--- src/rtl/thor2024_commit_stage.sv ---
// thor2024_commit_stage: two-wide in-order retirement with precise-exception handshake and flush.
// Optional retired-instruction counter enabled by THOR2024_RETIRE_CNT_EN.
module thor2024_commit_stage #(
  parameter int FLUSH_CYCLES = 2,
  parameter int EXC_W        = 8
) (
  input  logic             clk,
  input  logic             rst,
  input  logic             head0_v,
  input  logic             head1_v,
  input  logic             head0_done,
  input  logic             head1_done,
  input  logic [5:0]       head0_tgt,
  input  logic [5:0]       head1_tgt,
  input  logic [63:0]      head0_val,
  input  logic [63:0]      head1_val,
  input  logic [EXC_W-1:0] head0_exc,
  input  logic [EXC_W-1:0] head1_exc,
  input  logic [63:0]      head0_pc,
  input  logic             commit_stall,
  input  logic             exc_ack,
  output logic [1:0]       head_adv,
  output logic             commit0_v,
  output logic             commit1_v,
  output logic [5:0]       commit0_tgt,
  output logic [5:0]       commit1_tgt,
  output logic [63:0]      commit0_bus,
  output logic [63:0]      commit1_bus,
  output logic             exc_v,
  output logic [EXC_W-1:0] exc_cause,
  output logic [63:0]      exc_pc,
  output logic             flush,
  output logic [63:0]      retired_cnt
);
  typedef enum logic [1:0] {RUN, EXC, DRAIN} state_t;
  localparam int CW = $clog2(FLUSH_CYCLES + 1);
  state_t        r_state, w_next;
  logic [CW-1:0] r_fcnt;
  logic          w_run, w_ok0, w_ok1, w_exc0;
  assign w_run  = r_state == RUN;
  assign w_ok0  = head0_v & head0_done & (head0_exc == '0) & !commit_stall;
  assign w_ok1  = w_ok0 & head1_v & head1_done & (head1_exc == '0);
  assign w_exc0 = head0_v & head0_done & (head0_exc != '0) & !commit_stall;
  always_ff @(posedge clk or negedge rst)
    if (!rst) r_state <= RUN;
    else      r_state <= w_next;
  always_comb begin
    w_next = r_state;
    if (w_run && w_exc0)                      w_next = EXC;
    else if (r_state == EXC && exc_ack)       w_next = DRAIN;
    else if (r_state == DRAIN && r_fcnt == CW'(1)) w_next = RUN;
  end
  // Reset gating keeps the combinational advance at zero while rst is low.
  always_comb begin
    head_adv = !rst           ? 2'd0 :
               w_run          ? {w_ok1, w_ok0 & !w_ok1} :
               r_state == EXC ? {1'b0, exc_ack} : 2'd0;
    exc_v    = r_state == EXC;
    flush    = r_state == DRAIN;
  end
  always_ff @(posedge clk or negedge rst)
    if (!rst) begin
      commit0_v   <= 1'b0;
      commit1_v   <= 1'b0;
      commit0_tgt <= '0;
      commit1_tgt <= '0;
      commit0_bus <= '0;
      commit1_bus <= '0;
      exc_cause   <= '0;
      exc_pc      <= '0;
      r_fcnt      <= '0;
    end else begin
      // Same-target pair: only the younger write is architecturally visible.
      commit0_v   <= w_run & w_ok0 & (head0_tgt != '0) & !(w_ok1 & (head0_tgt == head1_tgt));
      commit1_v   <= w_run & w_ok1 & (head1_tgt != '0);
      commit0_tgt <= head0_tgt;
      commit1_tgt <= head1_tgt;
      commit0_bus <= head0_val;
      commit1_bus <= head1_val;
      if (w_run && w_exc0) begin
        exc_cause <= head0_exc;
        exc_pc    <= head0_pc;
      end
      if (r_state == EXC && exc_ack) r_fcnt <= CW'(FLUSH_CYCLES);
      else if (r_state == DRAIN)     r_fcnt <= r_fcnt - CW'(1);
    end
`ifdef THOR2024_RETIRE_CNT_EN
  logic [63:0] r_retired;
  always_ff @(posedge clk or negedge rst)
    if (!rst)       r_retired <= '0;
    else if (w_run) r_retired <= r_retired + 64'(head_adv);
  assign retired_cnt = r_retired;
`else
  assign retired_cnt = '0;
`endif
endmodule

--- config.mk ---
export PLATFORM = asap7
export DESIGN_NAME = thor2024_commit_stage
export DESIGN_NICKNAME = d
export VERILOG_FILES = /design/src/rtl/thor2024_commit_stage.sv
export SDC_FILE = /design/constraint.sdc
export NUM_CORES = 1
export LEC_CHECK = 0
export ABC_CLOCK_PERIOD_IN_PS = 160
export BUFFER_PORTS_ARGS = -buffer_cell BUFx3_ASAP7_75t_R
export CORE_ASPECT_RATIO = 0.9
export CORE_MARGIN = 2
export CORE_UTILIZATION = 42
export CORNER = BC
export DETAILED_ROUTE_END_ITERATION = 8
export PLACE_DENSITY = 0.8
export SYNTH_ARGS = -nofsm -noshare
export SYNTH_HDL_FRONTEND = slang
export SYNTH_SLANG_ARGS = --single-unit
--- constraint.sdc ---
# times in ps, capacitances in fF
create_clock -name clk -period 160 [get_ports clk]
set_clock_uncertainty 5 [all_clocks]
set_input_delay 24 -clock clk [delete_from_list [all_inputs] [get_ports clk]]
set_output_delay 24 -clock clk [all_outputs]
set_load 0.5 [all_outputs]
; ---- Yosys cells after proc, flatten, opt, wreduce, memory -nomap -nowiden
; Index checks and enable logic that the tools add are counted.
[totals]
regBits = 218
latch_bits = 0
mem_bits_rw = 0
romBits = 0
in_bits = 228
out_inout_bits = 282
wordCells = 52
n_memories = 0
[op_classes]
addsub = 1
n_mul = 0
div = 0
magnitude_cmp = 0
eq_ne = 4
n_shift = 0
muxes = 8
bitwise = 15
reduce_logical = 14
[ops]
columns = cell, count
row1 = 8-bit zero test, 2
row2 = 1-bit AND, 15
row3 = 2-bit two-way mux, 7
row4 = 6-bit nonzero test, 2
row5 = 8-bit nonzero test, 1
row6 = 6-bit equality test, 1
row7 = 2-bit by 1-bit equality test with 1-bit output (second input constant), 2
row8 = 1-bit logical AND, 3
row9 = 1-bit zero test, 3
row10 = 3-bit nonzero test, 1
row11 = 2-bit equality test (second input constant), 1
row12 = 2-bit zero test, 1
row13 = 2-bit nonzero test, 1
row14 = 2-bit by 1-bit subtractor with 2-bit output (second input constant), 1
row15 = 1-bit two-way mux, 1

; ---- Logic depth before layout (Yosys ltp)
; Gate-level depths: netlist of the first run.
[depth]
ltp_word = 10
depth_mapped = 6
ltp_nobuf = 4

; ---- Worst setup path before layout of the first run
; OpenSTA, ideal clock, no wires.
[synth_path]
kind = register to register
startpoint = reg r_state[1]
endpoint = reg exc_cause[0]
setup_time_ps = 14.6
t_arrival_ps = 159.2
required_time_ps = 140.4
path_slack_ps = -18.9
path_stages_with_launch = 7
path_buffers = 3
period_less_slack_ps = 178.9
path_cell_list = DFFASRHQNx1 -> BUFx2 -> AND5x2 -> BUFx3 -> BUFx2 -> AND3x1 -> AO21x2
[synth_via]
elab_chain_cells = 2
[synth_lines]
columns = item, line_no
row1 = "start, declared", 37  ; state_t r_state, w_next;
row2 = "start signal, assigned", 46  ; else r_state <= w_next;
row3 = 2-bit zero test, 40  ; assign w_run = r_state == RUN;
row4 = 1-bit logical AND, 80  ; if (w_run && w_exc0) begin
row5 = "end signal, assigned", 69  ; exc_cause <= '0;
row6 = "end signal, assigned", 81  ; exc_cause <= head0_exc;
row7 = "end, declared", 30  ; output logic [EXC_W-1:0] exc_cause,
; Every way passes these cells.
; A chain may end at the register's enable or synchronous reset.

; ---- Worst setup path in the final report of the first run
[layout_path]
startpoint = reg r_state[0]
endpoint = out head_adv[0]
[layout_via]
elab_chain_cells = 4
word_cells_on_any_way = 5
cone_classes = eq/ne: 1 / mux: 3 / reduce/logical: 1
[layout_lines]
columns = item, line_no
row1 = 2-bit by 1-bit equality test with 1-bit output, 57  ; r_state == EXC ? {1'b0, exc_ack} : 2'd0;
row2 = 1-bit two-way mux, 57
row3 = 2-bit two-way mux (*), 56  ; w_run ? {w_ok1, w_ok0 & !w_ok1} :
row4 = 2-bit two-way mux (*), 55  ; head_adv = !rst ? 2'd0 :
row5 = "end, declared", 22  ; output logic [1:0] head_adv,
; Every way passes the cells marked *; elsewhere a longest branch is shown, timed or not.

==> summary.txt, run 1 <==
Clock transition at path regs - 13 ps
status - finished, violations left
CP bufs+invs - 3
Worst R2R Start - r_state[0]
DR top layer - M6
drt first pass iters - 4
M3 routed WL - 2980 um
Pleak - 121 nW
Power Density - 30800 mW/mm^2
global route overflow - 0
Final min period - 232 ps
via/cell ratio - 6.36
CTS tree - done
hpwl dp - 3120 um
cell taking the most area after synthesis - DFFASRHQNx1
synthesis-to-finish area growth - 100%
ANT cells - 0
Worst Hold Class - in2reg
DRT iter0 DRCs - 495
WHS Endpoint - exc_pc[6]
Critical Path RT - 131 ps
Slew @ Worst Pin - 110 ps
largest net degree at the start of global routing - 68
WL final - 6650 um
I/O pins - 510
first-pass GRT wire length - 6970 um
worst path cell trace - BUFx3 > INVx3 > AND2x4 > AO32x1 > AND2x2 > BUFx3
sequential fraction of the synthesis area - 70.4%
Largest stage delay, worst path - 45 ps
Tcrit/Tclk final - 145%
most frequent cells in the layout - 719 x BUFx2, 518 x BUFx3, 219 x INVx1, 218 x DFFASRHQNx1, 218 x TIEHIx1
WL/cell - 2.86 um
Finished Core Util - 85.5%
Die ar. - 429 um^2
Main synth FF type - DFFASRHQNx1
Max-slew headroom - 65.6%
Tot Pwr - 7.23 mW
most common cell type on the critical path - BUFx3
Min Hold Slack - -35.4 ps
CP Capture Type - output pin
RSZ-0062 raised after global routing - true
synthesized area per cell - 0.164 um^2
Core ar. - 275 um^2
M4 wire length - 1520 um
CP Class - reg2out
Placer Congestion - 0.593
Mapped Cells - 717
critical path's slowest cell - DFFASRHQNx1
post-synthesis register bit count - 218
crit-path max FO - 2
Cells on Worst Hold Path - 3
number of antenna-violating nets in the routed design - 0
failing checks - hold timing, setup timing
Sink Count - 218
number of global-route vias before repair - 11000
RR Endpoint - exc_pc[25]
Post-Syn Area - 117 um^2
hold path startpoint - head0_pc[6]
Initial Utilization - 42.7%
GRT Total Usage - 13.3%
worst skew pair latency - 75 ps
Die Wd - 21.6 um
CTS H-tree depth - 1
vias - 14800
Slew Limit Fails - 0
setup_tns - -3321 ps
Synth warnings - 1
Setup WS post-layout - -72.1 ps
Synth area leaders - DFFASRHQNx1 70%, INVx1 8.2%, AND3x1 5.6%
worst-case reg-to-reg path depth - 5
design area - 235 um^2
total CTS buffers - 25
share of cells above drive strength 1 - 62.6%
Final setup viols - 291
crit path DAT - 203 ps
clock buffer depth - 3
Placement Cell Area - 168 um^2
crit path launch type - register
Die Y - 19.9 um
reg-to-reg slack, setup - -22 ps
crit path from - r_state[0]
worst vdd ir - 12.4 mV
Synth top area share - 70.4%
f_max - 4310 MHz
Final Hold Violating Endpoints - 124
WL M2 - 1600 um
Port Buffers - 445
Synth async-reset ratio - 100%
max cap viols - 0
Row Count - 58
nets - 2420
CP delay by family, top - flip-flops
synth unique cells - 24
commonest non-fill, non-tap cell in the layout - BUFx2
root buffer cell - BUFx4
# DRC - 0
-- tightest hold or removal path: stages --
cell and delay [ps]:
BUFx3 10, AND3x1 10, AO21x1 12
-- worst max-delay path by stage --
stage	cells after the start	slack, ps	to
after global routing	6	-79	head_adv[0]
after global placement	4	-17	exc_pc[28]
final	6	-72	head_adv[0]
after floorplan	6	-8	exc_cause[0]
after detailed placement	4	-19	exc_pc[37]
after CTS	6	-72	head_adv[0]
-- Yosys cell counts, drive strengths merged, types with 3 or more instances --
master     number
AND3           75
OR4             7
AO21           73
DFFASRHQN     218
XOR2            6
OR3             5
AND2            5
BUF            88
INV           221
NAND2           4
OR2             3
-- power breakdown --
group          internal, mW  switching [mW]
registers              2.36           0.173
logic                  1.82            1.11
clock network         0.975           0.791
total                  5.15            2.08
-- final cells by class --
class	count	area [um^2]
fill	753	39.9
clock inverter	3	0.306
clock buffer	42	6.21
multi-input combinational	189	18.7
sequential	218	82.6
tap	116	3.38
tie	282	12.3
timing repair buffer	1255	102
inverter	221	9.71
-- metal layers --
| metal | vias up | global-route usage, % |
|---|---|---|
| M4 | 431 | 10.0 |
| M5 | 14 | 5.23 |
| M7 | - | 0 |
| M1 | 4709 | - |
| M6 | 0 | 0 |
| M2 | 7403 | 24.3 |
| M3 | 2245 | 26.3 |
-- stage by stage --
stage | instances | worst slack (ps)
floorplan | 997 | -7.98
global placement | 1498 | -16.5
detailed placement | 1498 | -19.0
CTS | 1912 | -71.8
global route | 2326 | -78.5
finish | 2326 | -72.1
-- what timing repair did --
action	in CTS	in global routing
hold buffers	320	390
resized for setup	28	12
pin swaps	32	3
endpoints found under the hold margin	434	216
setup buffers	44	24
endpoints found under the setup margin	293	292
cloned	6	3
-- state kept, by name (all words and copies together), names as in the netlist --
| signal | count |
|---|---|
| commit1_tgt | 6 |
| commit1_v | 1 |
| r_state | 2 |
| commit0_tgt | 6 |
| r_fcnt | 2 |
| commit0_v | 1 |
| commit0_bus | 64 |
| commit1_bus | 64 |
| exc_cause | 8 |
| exc_pc | 64 |
-- cells by family (layout without fill, tap and decap cells) --
group / count (synthesis) / count (layout) / share of synthesized area [%]
buf+inv: 309 / 1521 / 13.9
flops: 218 / 218 / 70.4
simple gates: 102 / 103 / 7.94
compound gates: 80 / 80 / 6.86
xor+xnor: 6 / 6 / 0.820
other cells: 2 / 282 / 0.0746
No activity file was read; power rests on OpenSTA's default activity.
==> run 2: changes to the inputs <==
--- a/config.mk
+++ b/config.mk
@@ -6,7 +6,7 @@
 export NUM_CORES = 1
 export LEC_CHECK = 0
 export ABC_CLOCK_PERIOD_IN_PS = 160
-export BUFFER_PORTS_ARGS = -buffer_cell BUFx3_ASAP7_75t_R
+export BUFFER_PORTS_ARGS = -buffer_cell BUFx2_ASAP7_75t_R
 export CORE_ASPECT_RATIO = 0.9
 export CORE_MARGIN = 2
 export CORE_UTILIZATION = 42
==> summary.txt, run 2 (synthesis gave the netlist of run 1 again) <==
status - finished, violations left
failing checks - hold timing, setup timing
via/cell ratio - 6.35 (-0.21%)
Die ar. - 429 um^2 (unchanged)
Port Buffers - 445 (unchanged)
commonest non-fill, non-tap cell in the layout - BUFx2
placed cells - 1500 (+0.13%)
Pleak - 116 nW (-3.8%)
crit path launch type - register
critical path's slowest cell - DFFASRHQNx1
CP bufs+invs - 3 (unchanged)
Setup WS post-layout - -72.2 ps (-0.101 ps)
Initial Utilization - 42.7% (unchanged)
first-pass GRT wire length - 6860 um (-1.6%)
Power Density - 31000 mW/mm^2 (+0.86%)
Clock transition at path regs - 15 ps (+2 ps)
DRT iter0 DRCs - 410 (-17%)
ANT cells - 0 (unchanged)
reg-to-reg slack, setup - -22 ps (about the same)
hpwl dp - 3110 um (-0.46%)
CP Class - reg2out
Slew @ Worst Pin - 77.5 ps (-32.6 ps)
most frequent cells in the layout - 940 x BUFx2, 275 x BUFx3, 219 x INVx1, 218 x DFFASRHQNx1, 218 x TIEHIx1
f_max - 4310 MHz (about the same)
Die Wd - 21.6 um (unchanged)
max cap viols - 0 (unchanged)
CTS tree - done
crit path DAT - 203 ps (about the same)
WL final - 6640 um (-0.15%)
number of antenna-violating nets in the routed design - 0 (unchanged)
CP Capture Type - output pin
drt first pass iters - 4 (unchanged)
biggest regs - commit0_bus (64), commit1_bus (64), exc_pc (64)
Core ar. - 275 um^2 (unchanged)
global route overflow - 0 (unchanged)
# DRC - 0 (unchanged)
CP delay by family, top - flip-flops
worst vdd ir - 12.6 mV (+1.9%)
root buffer cell - BUFx4
crit-path max FO - 2 (unchanged)
Worst Hold Class - in2reg
CTS H-tree depth - 1 (unchanged)
fillers - 765 (+1.6%)
Final Hold Violating Endpoints - 118 (-4.8%)
total CTS buffers - 25 (unchanged)
Largest stage delay, worst path - 46 ps (about the same)
GRT Total Usage - 13.1% (-0.24 points)
Critical Path RT - 131 ps (about the same)
worst path cell trace - BUFx3 > INVx3 > AND2x4 > AO32x1 > AND2x2 > BUFx3
Row Count - 58 (unchanged)
largest net degree at the start of global routing - 40 (-41%)
Worst R2R Start - r_state[0]
Max-slew headroom - 75.8% (+10 points)
Layout Cells excl Fill - 2310 (-0.69%)
WL/cell - 2.87 um (+0.54%)
worst skew pair latency - 71 ps (-4 ps)
Slew Limit Fails - 0 (unchanged)
clock buffer depth - 3 (unchanged)
Die Y - 19.9 um (unchanged)
Final min period - 232 ps (+0.101 ps)
Min Hold Slack - -32.1 ps (+3.30 ps)
synthesis-to-finish area growth - 96.8%
hold path startpoint - head1_val[23]
Placer Congestion - 0.590 (-0.51%)
number of global-route vias before repair - 10800 (-1.7%)
nets - 2404 (-0.66%)
RSZ-0062 raised after global routing - true
Finished Core Util - 84.0% (-1.4 points)
Sink Count - 218 (unchanged)
Tcrit/Tclk final - 145% (about the same)
I/O pins - 510 (unchanged)
crit path from - r_state[0]
share of cells above drive strength 1 - 62.4% (-0.27 points)
most common cell type on the critical path - BUFx3
Final setup viols - 287 (-1.4%)
vias - 14700 (-0.90%)
-- run 2: metrics by stage --
stage / TNS, ps / total power, mW / area [um^2] / setup WS (ps)
final: -3184 / 7.17 / 231 / -72.2
after global routing: -4352 / 7.29 / 231 / -79.4
after CTS: -1971 / 6.54 / 200 / -71.6
after detailed placement: -944 / 4.25 / 162 / -17.1
after global placement: -855 / 4.23 / 162 / -16.2
after floorplan: -482 / 3.44 / 130 / -7.98
-- run 2: timing repair --
item,CTS,global route
hold buffers,317,387
setup buffers,33,24
hold endpoints to repair,245,214
gates resized for setup,246,41
pin swaps,14,60
endpoints found under the setup margin,290,292
cloned,4,8
-- run 2: area by class of cell --
class	count	area, um^2	area share (%)
clock buffers	42	6.28	2.72
repair buffers	1240	97.8	42.3
well taps	116	3.38	1.46
tie cells	282	12.3	5.34
flip-flops and latches	218	82.6	35.8
clock inverters	3	0.233	0.101
multi-input cells	188	18.6	8.04
inverters	221	9.71	4.20
-- run 2: power breakdown --
part	total, mW	internal [mW]	switching, mW
Clock	1.78	0.992	0.791
Combinational	2.84	1.73	1.12
Sequential	2.54	2.36	0.179
Total	7.17	5.08	2.09
-- run 2: path summary, 6_finish.rpt --
kind	to	cells past startpoint
worst max register to register	exc_pc[26]	6
min in group asynchronous	commit1_bus[18]	5
max in group asynchronous	exc_pc[42]	6
worst min-delay path	commit1_bus[23]	3
worst min register to register	exc_pc[0]	2
worst max-delay path	head_adv[0]	6
-- run 2: routing by layer --
metal	vias up	global-route usage, %	wire, um
M1	4676	-	-
M2	7306	24.7	1610
M3	2272	26.0	3090
M4	405	9.36	1450
M5	10	4.52	486
M6	0	0	5
M7	-	0	0
-- run 2: worst reg2reg max path: cells and delay by family (launching register included) --
kind | cells | stage delay (ps)
AO/OA/AOI/OAI | 1 | 16
AND/OR/NAND/NOR | 2 | 44
flip-flops | 1 | 46
buffers and inverters | 3 | 58
